$ cat src/rtl/rr_arb16.sv
`default_nettype none
// ============================================================================
//  Module   : rr_arb16
//  Purpose  : 16-way round-robin arbiter with a bounded hold time. A grant is
//             issued one cycle after a request is seen in IDLE. It is held until
//             the grantee pulses done, drops its request, or has held the grant
//             for MAX_HOLD cycles. Every release is followed by at least one
//             idle cycle. Priority then rotates to the requester after the one
//             just released.
//  Ports    : clk          - clock; all state changes on the rising edge
//             rst          - synchronous active-high reset
//             req[15:0]    - level-sensitive request, one bit per requester
//             done         - release strobe from the current grantee
//             grant_idx    - binary index of the current/last grantee
//             grant[15:0]  - one-hot decode of grant_idx while grant_valid=1
//             grant_valid  - a grant is being held
//             expired      - one-cycle pulse after a forced timeout release
//  Revision : 1.0 - initial release
// ============================================================================
module rr_arb16 #(
   parameter int MAX_HOLD = 8
) (
   input  logic        clk,
   input  logic        rst,
   input  logic [15:0] req,
   input  logic        done,
   output logic [3:0]  grant_idx,
   output logic [15:0] grant,
   output logic        grant_valid,
   output logic        expired
);

   localparam logic [0:0] IDLE  = 1'b0;
   localparam logic [0:0] GRANT = 1'b1;

   localparam logic [3:0] c_max_hold = 4'(MAX_HOLD);

   if (MAX_HOLD < 1 || MAX_HOLD > 15) begin : g_bad_max_hold
      $error("rr_arb16: MAX_HOLD must be in 1..15");
   end

   logic [0:0]  state_q,       state_d;
   logic [3:0]  ptr_q,         ptr_d;
   logic [3:0]  grant_idx_q,   grant_idx_d;
   logic [15:0] grant_q,       grant_d;
   logic        grant_valid_q, grant_valid_d;
   logic        expired_q,     expired_d;
   logic [3:0]  hold_q,        hold_d;

   logic [3:0]  w_pick;
   logic [3:0]  w_cand;
   logic        w_timeout;
   logic        w_req_drop;
   logic        w_release;

   // Circular search from ptr. The loop runs from the farthest candidate
   // down to ptr itself, so the last hit written is the closest one.
   always_comb begin
      w_pick = ptr_q;
      w_cand = ptr_q;
      for (int i = 15; i >= 0; i--) begin
         w_cand = ptr_q + 4'(i);
         if (req[w_cand]) begin
            w_pick = w_cand;
         end
      end
   end

   assign w_timeout  = (hold_q == c_max_hold);
   assign w_req_drop = ~req[grant_idx_q];
   assign w_release  = done | w_req_drop | w_timeout;

   always_comb begin
      state_d       = state_q;
      ptr_d         = ptr_q;
      grant_idx_d   = grant_idx_q;
      grant_valid_d = grant_valid_q;
      hold_d        = hold_q;
      expired_d     = 1'b0;

      case (state_q)
         IDLE: begin
            if (|req) begin
               grant_idx_d   = w_pick;
               grant_valid_d = 1'b1;
               hold_d        = 4'd1;
               state_d       = GRANT;
            end
         end
         GRANT: begin
            if (w_release) begin
               grant_valid_d = 1'b0;
               ptr_d         = grant_idx_q + 4'd1;
               hold_d        = 4'd0;
               state_d       = IDLE;
               // Timeout is reported only when it is the sole cause; done or
               // a dropped request make the release a normal one.
               expired_d     = w_timeout & ~done & ~w_req_drop;
            end else begin
               hold_d        = hold_q + 4'd1;
            end
         end
         default: begin
            state_d       = IDLE;
            grant_valid_d = 1'b0;
         end
      endcase

      grant_d = grant_valid_d ? (16'h0001 << grant_idx_d) : 16'h0000;
   end

   always_ff @(posedge clk) begin
      if (rst) begin
         state_q       <= IDLE;
         ptr_q         <= 4'd0;
         grant_idx_q   <= 4'd0;
         grant_q       <= 16'h0000;
         grant_valid_q <= 1'b0;
         expired_q     <= 1'b0;
         hold_q        <= 4'd0;
      end else begin
         state_q       <= state_d;
         ptr_q         <= ptr_d;
         grant_idx_q   <= grant_idx_d;
         grant_q       <= grant_d;
         grant_valid_q <= grant_valid_d;
         expired_q     <= expired_d;
         hold_q        <= hold_d;
      end
   end

   assign grant_idx   = grant_idx_q;
   assign grant       = grant_q;
   assign grant_valid = grant_valid_q;
   assign expired     = expired_q;

endmodule
`default_nettype wire

$ cat config.mk
export PLATFORM = ihp-sg13g2
export DESIGN_NAME = rr_arb16
export DESIGN_NICKNAME = d
export VERILOG_FILES = /design/src/rtl/rr_arb16.sv
export SDC_FILE = /design/constraint.sdc
export NUM_CORES = 1
export LEC_CHECK = 0
export BUFFER_PORTS_ARGS = -buffer_cell sg13g2_buf_2
export CORE_MARGIN = 24
export CORE_UTILIZATION = 30
export CTS_BUF_LIST = sg13g2_buf_16
export DETAILED_ROUTE_END_ITERATION = 7
export PLACE_DENSITY = 0.55
export SYNTH_ARGS = -nofsm -noshare
export SYNTH_HDL_FRONTEND = slang
export SYNTH_SLANG_ARGS = --single-unit
$ cat constraint.sdc
create_clock -name clk -period 3.5 [get_ports clk]
set_clock_uncertainty 0.2 [all_clocks]
set_input_delay 0.525 -clock clk [delete_from_list [all_inputs] [get_ports clk]]
set_output_delay 0.525 -clock clk [all_outputs]
set_load 0.02 [all_outputs]
==> summary.md, run 1 <==
| Metric | Value |
|---|---|
| Register area | `1520 µm²` |
| DR vias | `3321` |
| Initial drt markers | `200` |
| Die W | `199 µm` |
| Setup crit start | `ptr_q[0]$_SDFFE_PP0P_` |
| Post-cts resize count | `0` |
| Initial Utilization | `30.8%` |
| Nature of the critical path startpoint | `register` |
| Setup TNS Final | `0 ns` |
| Die H | `199 µm` |
| Largest family of logic cells by synthesized area | `multiplexers` |
| Fillers | `1484` |
| Static leakage | `954 nW` |
| Setup Buffers After CTS | `0` |
| Remaining global-route overflow | `0` |
| Core area | `22300 µm²` |
| Non-filler cells, final | `481` |
| MaxCap Viol Count | `0` |
| Comb power frac | `60.3%` |
| Vias/cell | `6.90` |
| Vias in the first global route | `3419` |
| Num CTS Buffers | `9` |
| Clock share of power | `17.7%` |
| Reg-to-Reg End | `grant[10]$_SDFF_PP0_` |
| Final period util | `84.9%` |
| Worst path cell trace | `buf_1 > buf_1 > mux4_1 > mux4_1 > a21oi_1 > o21ai_1 > a221oi_1 > nand4_1 > a21o_1 > nor4_2` |
| Initial antenna violation count | `0` |
| Worst Path Arrival | `2.78 ns` |
| Share of total power in sequential cells | `22.0%` |
| CTS tree | `done` |
| Die area | `39800 µm²` |
| DRC viols | `0` |
| Row Count | `39` |
| Setup CP Type | `reg -> reg` |
| Fmax | `336 MHz` |
| Setup crit end | `grant[10]$_SDFF_PP0_` |
| Pins over their fanout limit | `0` |
| Routed wire length | `15200 µm` |
| Required @ worst endpoint | `3.31 ns` |
| Rel. slew slack | `82.2%` |
| Endpoints failing hold | `0` |
| WHS | `0.118 ns` |
| Total GRT Usage | `5.22%` |
| Dpl cells | `471` |
| Synth cell types | `36` |
| Post-DP HPWL | `12600 µm` |
| Sw power | `1.12 mW` |
| Pwr Density | `378 nW/µm²` |
| Seq cells post-synth | `31` |
| Fraction of the yosys area taken by sequential cells | `22.1%` |
| Critical Path Max Stage Delay | `0.38 ns` |
| Final net count | `501` |
| Synth warn | `1` |
| Crit-path max FO | `8` |
| Top delay family on crit path | `compound AO/OA/AOI/OAI gates` |
| CP bufs+invs | `2` |
| Largest net degree at the start of global routing | `9` |
| Most frequent cells in the layout | `buf_2, mux4_1, mux2_1, nand2_1` |
| Buffers on Ports | `40` |
| # hold bufs at CTS | `0` |
| WL/cell | `31.6 µm` |
| Pint | `1.72 mW` |
| Clock Latency Late Sink | `0.16 ns` |
| IO Pins | `41` |
| H-Tree Depth | `3` |
| Reg2Reg Depth | `10` |
| Critical Path Slowest Stage Cell | `mux4_1` |
| Status | `completed` |
| Final max-slew violation count | `0` |
| N_diodes | `0` |
| Hold WC Path Type | `reg -> reg` |
| Post-synthesis xor/xnor area fraction | `3.80%` |
| Sw Share | `39.5%` |
| Compound-Gate Fraction of Synth Area | `11.9%` |
| Syn avg cell area | `16.4 µm²` |
| Crit path capture type | `register` |
| First-pass GRT wire length | `23800 µm` |
| CTS max path bufs | `2` |
| Most common cell after layout, fill and taps aside | `buf_2` |
| Layout cell share with drive strength beyond 1 | `13.7%` |
| Worst r2r src | `ptr_q[0]$_SDFFE_PP0P_` |
| Portion of netlist area occupied by mux cells | `30.3%` |
| Synth Instances | `418` |
| CTS root buffer | `buf_16` |
| Area of the multi-input gates | `4640 µm²` |
| Final setup violation count | `0` |
| Clock period minus worst slack | `2.97 ns` |
| Area growth from synthesis to layout | `9.29%` |
| Simple-Gate Fraction of Synth Area | `21.6%` |
| RSZ-0062 raised after global routing | `false` |
| Worst-path clk slew | `0.02 ns` |
| Routability cong. | `0.526` |
| Maximum vdd drop | `3.92 mV` |
| Critical path depth | `10` |
| Finished Core Util | `33.7%` |
| Tap cells | `0` |
| First-pass DRT Iterations | `4` |
| CTS Sinks | `31` |
| Antenna-violating nets left | `0` |
| Slack of the worst reg-to-reg path | `0.53 ns` |
| Slew @ Worst Pin | `0.447 ns` |
| Cell Area, Synth | `6870 µm²` |
## cell families after synthesis
logic type	count (synthesis)
AOI/OAI and AO/OA	76
xor gates and xnor gates	18
buffers and inverters	69
DFF	31
muxes	73
other	1
and+or+nand+nor	150
## area by class of cell
class / count / share of cell area, %
clock inverter: 1 / 0.0724
multi-input combinational: 317 / 61.8
inverter: 19 / 1.42
timing repair buffer: 73 / 8.04
tie: 31 / 2.99
sequential: 31 / 20.2
clock buffer: 9 / 5.43
## metrics by stage
stage	instance area (µm²)	worst slack, ns	total power, mW
after global routing	7510	0.388	3.02
final	7510	0.527	2.84
after detailed placement	7100	0.544	2.33
after global placement	7100	0.578	2.32
after floorplan	7090	1.13	2.08
after CTS	7510	0.540	2.84
## per-layer routing
layer | wire length [µm] | track usage, %
Metal4 | 656 | 0.0786
Metal3 | 6960 | 8.59
Metal2 | 7600 | 12.6
Metal5 | 0 | 0
## synth_stat cells
cell	count	area [µm²]
a21oi_2	2	29.0
dfrbpq_1	31	1520
inv_1	17	92.5
nand3_1	12	109
mux4_1	38	1450
xnor2_1	14	203
nand4_1	6	65.3
and2_1	7	63.5
nor4_1	10	109
and3_1	7	88.9
tiehi	1	7.26
buf_2	10	90.7
a21o_1	12	152
inv_2	2	14.5
or3_1	2	25.4
nand2_1	33	240
nor3_2	2	32.7
buf_4	5	72.6
nor2_1	32	232
nor3_1	7	63.5
nand2b_1	5	45.4
a221oi_1	10	145
mux2_1	35	635
nand3b_1	3	38.1
xor2_1	4	58.1
buf_8	4	94.3
and4_1	2	29.0
buf_16	3	136
or4_1	3	43.5
buf_1	28	203
o21ai_1	25	227
nor2b_1	6	54.4
or2_1	3	27.2
a22oi_1	10	108
a21oi_1	17	154
nor4_2	10	218
## worst min-delay path, delay by kind of cell, from the launching register on
| kind | cells | cell delay, ns |
|---|---|---|
| flops | 1 | 0.18 |
| simple gates | 2 | 0.10 |
## worst min path at each step
| stage | slack, ns | cells past startpoint | to | startpoint |
|---|---|---|---|---|
| after floorplan | 0.09 | 2 | expired$_SDFF_PP0_ | state_q$_SDFF_PP0_ |
| after global placement | 0.12 | 2 | expired$_SDFF_PP0_ | state_q$_SDFF_PP0_ |
| after detailed placement | 0.11 | 2 | expired$_SDFF_PP0_ | state_q$_SDFF_PP0_ |
| after CTS | 0.12 | 2 | expired$_SDFF_PP0_ | state_q$_SDFF_PP0_ |
| after global routing | 0.13 | 2 | expired$_SDFF_PP0_ | state_q$_SDFF_PP0_ |
| final | 0.12 | 2 | expired$_SDFF_PP0_ | state_q$_SDFF_PP0_ |
## flip-flops by register name, summed over array words and instances (netlist names)
signal,count
grant_idx,4
state_q,1
hold_q,4
ptr_q,4
grant,16
grant_valid,1
expired,1
## power by group through the flow
stage                     clock network [mW]  registers, mW  logic [mW]
after global routing                   0.525          0.636        1.86
after global placement                     0          0.632        1.69
after detailed placement                   0          0.632        1.70
after CTS                              0.508          0.630        1.71
final                                  0.502          0.625        1.71
after floorplan                            0          0.609        1.47
(Power assumes the default switching activity.)
==> run 2, diff against run 1 <==
PLACE_DENSITY = 0.57   (was 0.55)
clock period = 2.4 ns   (was 3.5 ns; I/O delays follow)
==> run 2 against run 1 <==
Compared with the run above:
- final cell count rose by 18%
- power rose by 65%
- global-route usage rose by 0.33 points
- non-clock buffer count rose by 85
- sequential power rose by 44%
- wire length rose by 9.5%
- setup slack got worse by 0.46 ns
- worst hold slack improved by 0.016 ns
- combinational power rose by 78%
- utilization rose by 4.0 points
- largest cell class unchanged
- highest routed layer is now Metal5
==> summary.md, run 2 (synthesized netlist as in run 1, its figures left out) <==
| Metric | Value |
|---|---|
| CTS max path bufs | `2 (unchanged)` |
| Routed wire length | `16700 µm (was 15200 µm)` |
| Die H | `199 µm (unchanged)` |
| Clock share of power | `15.7% (was 17.7%)` |
| GR Util Metal2 | `13.2% (was 12.6%)` |
| Hold WC Path Type | `reg -> reg (unchanged)` |
| WL/cell | `29.5 µm (was 31.6 µm)` |
| Dpl cells | `535 (was 471)` |
| Metal4 routed WL | `1050 µm (was 656 µm)` |
| Slew @ Worst Pin | `0.319 ns (was 0.447 ns)` |
| Hold Crit Start | `state_q$_SDFF_PP0_ (unchanged)` |
| Pint | `2.86 mW (was 1.72 mW)` |
| CTS Sinks | `31 (unchanged)` |
| DRC viols | `0 (unchanged)` |
| Share of total power in sequential cells | `19.2% (was 22.0%)` |
| Initial drt markers | `270 (was 200)` |
| Endpoints failing hold | `0 (unchanged)` |
| Most common cell after layout, fill and taps aside | `buf_1 (was buf_2)` |
| Remaining global-route overflow | `0 (unchanged)` |
| Sw Share | `39.0% (was 39.5%)` |
| Layout cell share with drive strength beyond 1 | `19.1% (was 13.7%)` |
| H-Tree Depth | `3 (unchanged)` |
| Final period util | `97.3% (was 84.9%)` |
| Initial antenna violation count | `0 (unchanged)` |
| Nature of the critical path startpoint | `register (unchanged)` |
| Crit-path max FO | `8 (unchanged)` |
| Worst path cell trace | `buf_4 > nand2_1 > xnor2_1 > mux4_1 > buf_1 > a21oi_1 > o21ai_1 > a221oi_1 > nand4_1 > a21o_1 > buf_8 > nor4_2 (was buf_1 > buf_1 > mux4_1 > mux4_1 > a21oi_1 > o21ai_1 > a221oi_1 > nand4_1 > a21o_1 > nor4_2)` |
| Pwr Density | `557 nW/µm² (was 378 nW/µm²)` |
| # hold bufs at CTS | `0 (unchanged)` |
| Die W | `199 µm (unchanged)` |
| Comb power frac | `65.1% (was 60.3%)` |
| Worst r2r src | `ptr_q[1]$_SDFFE_PP0P_ (was ptr_q[0]$_SDFFE_PP0P_)` |
| CTS tree | `done (unchanged)` |
| First-pass DRT Iterations | `4 (unchanged)` |
| Metal3 wire len | `7550 µm (was 6960 µm)` |
| Max reg flops | `16 (unchanged)` |
| Pins over their fanout limit | `0 (unchanged)` |
| CP bufs+invs | `3 (was 2)` |
| Row Count | `39 (unchanged)` |
| RSZ-0062 raised after global routing | `true (was false)` |
| Required @ worst endpoint | `2.21 ns (was 3.31 ns)` |
| Metal4 Track Usage GR | `0.404% (was 0.0786%)` |
| Core area | `22300 µm² (unchanged)` |
| Final net count | `586 (was 501)` |
| Clock period minus worst slack | `2.34 ns (was 2.97 ns)` |
| Crit path capture type | `register (unchanged)` |
| N_diodes | `0 (unchanged)` |
| Final max-slew violation count | `0 (unchanged)` |
| CTS root buffer | `buf_16 (unchanged)` |
| Post-DP HPWL | `13600 µm (was 12600 µm)` |
| Vias/cell | `6.67 (was 6.90)` |
| Routability cong. | `0.566 (was 0.526)` |
| Setup crit start | `ptr_q[1]$_SDFFE_PP0P_ (was ptr_q[0]$_SDFFE_PP0P_)` |
| Maximum vdd drop | `13.3 mV (was 3.92 mV)` |
| Area growth from synthesis to layout | `22.4% (was 9.29%)` |
| Finished Core Util | `37.7% (was 33.7%)` |
| Vias in the first global route | `3800 (was 3419)` |
| Metal2 wire length | `8070 µm (was 7600 µm)` |
| MaxCap Viol Count | `0 (unchanged)` |
| First-pass GRT wire length | `25300 µm (was 23800 µm)` |
| Rel. slew slack | `87.3% (was 82.2%)` |
| Fmax | `428 MHz (was 336 MHz)` |
| Die area | `39800 µm² (unchanged)` |
| DR vias | `3773 (was 3321)` |
| Buffers on Ports | `40 (unchanged)` |
| Num CTS Buffers | `9 (unchanged)` |
| Top delay family on crit path | `compound AO/OA/AOI/OAI gates (unchanged)` |
| GRT Max-Usage Layer | `Metal2 (unchanged)` |
| Sw power | `1.83 mW (was 1.12 mW)` |
| Critical Path Max Stage Delay | `0.32 ns (was 0.38 ns)` |
| Static leakage | `911 nW (was 954 nW)` |
| Setup CP Type | `reg -> reg (unchanged)` |
| Fillers | `1439 (was 1484)` |
| Largest net degree at the start of global routing | `9 (unchanged)` |
| Total GRT Usage | `5.55% (was 5.22%)` |
| Initial Utilization | `30.8% (unchanged)` |
| IO Pins | `41 (unchanged)` |
| Status | `completed (unchanged)` |
| Clock Latency Late Sink | `0.16 ns (about the same)` |
| Antenna-violating nets left | `0 (unchanged)` |
| Tap cells | `0 (unchanged)` |
| Most frequent cells in the layout | `buf_1, buf_2, mux4_1, mux2_1, nand2_1 (was buf_2, mux4_1, mux2_1, nand2_1)` |
| Critical Path Slowest Stage Cell | `mux4_1 (unchanged)` |
| Metal3 Use GR | `9.09% (was 8.59%)` |
| Non-filler cells, final | `566 (was 481)` |
| Final setup violation count | `0 (unchanged)` |
| Worst Path Arrival | `2.15 ns (was 2.78 ns)` |
| Worst-path clk slew | `0.02 ns (about the same)` |
-- run 2: worst paths after layout --
check | to | slack (ns) | cells past startpoint
max | grant[10]$_SDFF_PP0_ | 0.06 | 12
min | expired$_SDFF_PP0_ | 0.13 | 2
max reg2reg | grant[10]$_SDFF_PP0_ | 0.06 | 12
min reg2reg | expired$_SDFF_PP0_ | 0.13 | 2
-- run 2: power groups by stage --
| stage | clock network [mW] | logic, mW | registers (mW) |
|---|---|---|---|
| 5_1_grt | 0.772 | 3.29 | 0.911 |
| 2_1_floorplan | 0 | 2.14 | 0.889 |
| 3_3_place_gp | 0 | 2.83 | 0.903 |
| 3_5_place_dp | 0 | 2.84 | 0.902 |
| 4_1_cts | 0.746 | 2.85 | 0.898 |
| 6_report | 0.736 | 3.05 | 0.898 |
-- run 2: layer usage --
layer / up-vias / share of wire [%]
Metal4: 2 / 6.3
Metal3: 160 / 45
Metal5: - / 0.060
Metal1: 1880 / -
Metal2: 1731 / 48
-- run 2: layout make-up --
type,count,area [µm²],area share [%]
clock buffer,9,408,4.85
clock inverter,1,5.44,0.0647
inverter,19,111,1.32
multi-input combinational,317,4710,56.0
sequential,31,1520,18.1
tie,31,225,2.67
timing repair buffer,158,1430,17.0
-- run 2: metrics by stage --
step / power (mW) / cell area (µm²) / hold slack, ns / setup slack [ns] / TNS, ns
2_1_floorplan: 3.03 / 7090 / 0.0909 / 0.184 / 0
3_3_place_gp: 3.73 / 7720 / 0.118 / -0.00963 / -0.00963
3_5_place_dp: 3.74 / 7720 / 0.130 / -0.0299 / -0.0946
4_1_cts: 4.49 / 8140 / 0.137 / 0.0141 / 0
5_1_grt: 4.97 / 8410 / 0.146 / -0.0466 / -0.363
6_report: 4.68 / 8410 / 0.134 / 0.0638 / 0
-- run 2: tightest hold or removal path, cell delays in order (launching register included) --
cell and delay (ns):
dfrbpq_1 0.18, nand2_1 0.07, nor3_1 0.05
-- run 2: repair_timing --
action | 4_1_cts | 5_1_grt
setup buffers | 0 | 22
endpoints found under the setup margin | 3 | 17
pin swaps | 0 | 15
gates resized for setup | 1 | 21
==> run 3, diff against run 2 <==
CORE_ASPECT_RATIO = 1.4   (was default)
==> run 3 against run 2 <==
Compared with the run above:
- power increased by 1.3%
- highest routed layer is now Metal4
- largest cell class unchanged
- largest power group unchanged
- critical path type unchanged
- combinational power increased by 2%
- final cell count increased by 1.2%
- sequential power increased by 2%
- non-clock buffer count increased by 7
==> summary.md, run 3 (synthesized netlist as in run 1, its figures left out) <==
| Metric | Value |
|---|---|
| Die W | `176 µm (was 199 µm)` |
| Worst r2r src | `ptr_q[0]$_SDFFE_PP0P_ (was ptr_q[1]$_SDFFE_PP0P_)` |
| Post-DP HPWL | `14500 µm (was 13600 µm)` |
| Metal3 wire len | `6360 µm (was 7550 µm)` |
| # hold bufs at CTS | `0 (unchanged)` |
| Area growth from synthesis to layout | `23.5% (was 22.4%)` |
| Most common cell after layout, fill and taps aside | `buf_1 (unchanged)` |
| Rel. slew slack | `88.1% (was 87.3%)` |
| Maximum vdd drop | `5.71 mV (was 13.3 mV)` |
| Total GRT Usage | `5.70% (was 5.55%)` |
| Endpoints failing hold | `0 (unchanged)` |
| Metal2 wire length | `9660 µm (was 8070 µm)` |
| Clock period minus worst slack | `2.31 ns (was 2.34 ns)` |
| DRC viols | `0 (unchanged)` |
| Metal4 routed WL | `1120 µm (was 1050 µm)` |
| CTS root buffer | `buf_16 (unchanged)` |
| Nature of the critical path startpoint | `register (unchanged)` |
| Routability cong. | `0.529 (was 0.566)` |
| First-pass GRT wire length | `25800 µm (was 25300 µm)` |
| Final max-slew violation count | `0 (unchanged)` |
| Final setup violation count | `0 (unchanged)` |
| Buffers on Ports | `40 (unchanged)` |
| N_diodes | `0 (unchanged)` |
| Initial drt markers | `358 (was 270)` |
| Required @ worst endpoint | `2.21 ns (about the same)` |
| Hold WC Path Type | `reg -> reg (unchanged)` |
| Num CTS Buffers | `9 (unchanged)` |
| Routed wire length | `17100 µm (was 16700 µm)` |
| Non-filler cells, final | `573 (was 566)` |
| Die H | `227 µm (was 199 µm)` |
| Vias in the first global route | `3702 (was 3800)` |
| Fillers | `1420 (was 1439)` |
| First-pass DRT Iterations | `5 (was 4)` |
| Largest net degree at the start of global routing | `9 (unchanged)` |
| Worst Path Arrival | `2.12 ns (was 2.15 ns)` |
| Max reg flops | `16 (unchanged)` |
| Antenna-violating nets left | `0 (unchanged)` |
| Setup crit start | `ptr_q[0]$_SDFFE_PP0P_ (was ptr_q[1]$_SDFFE_PP0P_)` |
| Most frequent cells in the layout | `buf_1, buf_2, mux4_1, mux2_1, nand2_1 (unchanged)` |
| Pins over their fanout limit | `0 (unchanged)` |
| Final period util | `96.2% (was 97.3%)` |
| Initial Utilization | `31.0% (was 30.8%)` |
| Crit path capture type | `register (unchanged)` |
| Worst-path clk slew | `0.02 ns (about the same)` |
| Die area | `40000 µm² (was 39800 µm²)` |
| Row Count | `46 (was 39)` |
| Final net count | `593 (was 586)` |
| Fmax | `433 MHz (was 428 MHz)` |
| Slew @ Worst Pin | `0.299 ns (was 0.319 ns)` |
| Tap cells | `0 (unchanged)` |
| DR vias | `3812 (was 3773)` |
| H-Tree Depth | `3 (unchanged)` |
| Initial antenna violation count | `0 (unchanged)` |
| MaxCap Viol Count | `0 (unchanged)` |
| WL/cell | `29.9 µm (was 29.5 µm)` |
| Clock Latency Late Sink | `0.16 ns (about the same)` |
| Core area | `22200 µm² (was 22300 µm²)` |
| Setup CP Type | `reg -> reg (unchanged)` |
| Pwr Density | `559 nW/µm² (was 557 nW/µm²)` |
| Remaining global-route overflow | `0 (unchanged)` |
| Dpl cells | `555 (was 535)` |
| Static leakage | `902 nW (was 911 nW)` |
| CTS max path bufs | `2 (unchanged)` |
| Crit-path max FO | `7 (was 8)` |
| Status | `completed (unchanged)` |
| WHS | `0.138 ns (was 0.134 ns)` |
| CTS Sinks | `31 (unchanged)` |
| CTS tree | `done (unchanged)` |
| Hold Crit Start | `state_q$_SDFF_PP0_ (unchanged)` |
| IO Pins | `41 (unchanged)` |
| Layout cell share with drive strength beyond 1 | `19.4% (was 19.1%)` |
| Vias/cell | `6.65 (was 6.67)` |
run 3: cell count changes in the layout (fill, tap and decap cells not counted), sizes merged:
cell,delta
buf,+7
run 3: worst paths after layout:
kind,slack [ns],end,depth (start not counted)
min reg2reg,0.14,expired$_SDFF_PP0_,2
max,0.09,grant[13]$_SDFF_PP0_,12
min,0.14,expired$_SDFF_PP0_,2
max reg2reg,0.09,grant[13]$_SDFF_PP0_,12
run 3: critical path, stage by stage (launching register included):
cell and delay (ns):
dfrbpq_2 0.21, buf_1 0.15, nand3_1 0.13, buf_1 0.14, xnor2_1 0.17, mux4_1 0.30, a221oi_1 0.21, nor2b_1 0.07
a221oi_1 0.12, nand3_1 0.12, buf_4 0.11, buf_1 0.08, nor4_2 0.14
run 3: power by group:
part / switching (mW) / internal, mW
sequential: 0.0873 / 0.828
combinational: 1.58 / 1.52
clock: 0.184 / 0.544
run 3: layer usage:
| layer | global-route usage (%) | share of wire (%) | up-vias |
|---|---|---|---|
| Metal1 | - | - | 1899 |
| Metal2 | 16.2 | 56 | 1751 |
| Metal3 | 7.47 | 37 | 162 |
| Metal4 | 0.169 | 6.5 | 0 |
| Metal5 | 0 | 0 | - |
run 3: layout make-up:
type                    count  area [µm²]  share of cell area (%)
multi-input cells         317        4700                    55.3
repair buffers            165        1520                    17.9
clock buffers               9         408                    4.81
tie cells                  31         225                    2.65
flip-flops and latches     31        1520                    18.0
clock inverters             1        5.44                  0.0641
inverters                  19         107                    1.26
run 3: stage by stage:
step / util, % / setup TNS (ns) / cell area, µm² / setup WS (ns) / total power, mW
5_1_grt: 38.2 / -0.0126 / 8490 / -0.0126 / 5.02
3_3_place_gp: 35.5 / -0.0326 / 7890 / -0.0206 / 3.83
2_1_floorplan: - / 0 / 7090 / 0.184 / 3.03
6_report: 38.2 / 0 / 8490 / 0.0924 / 4.75
4_1_cts: 37.5 / 0 / 8340 / 0.0224 / 4.66
3_5_place_dp: 35.5 / -0.0635 / 7890 / -0.0294 / 3.87
run 3: what timing repair did:
item	CTS	global route
setup buffers	1	7
pin swaps	0	10
endpoints found under the setup margin	4	15
gates resized for setup	2	19
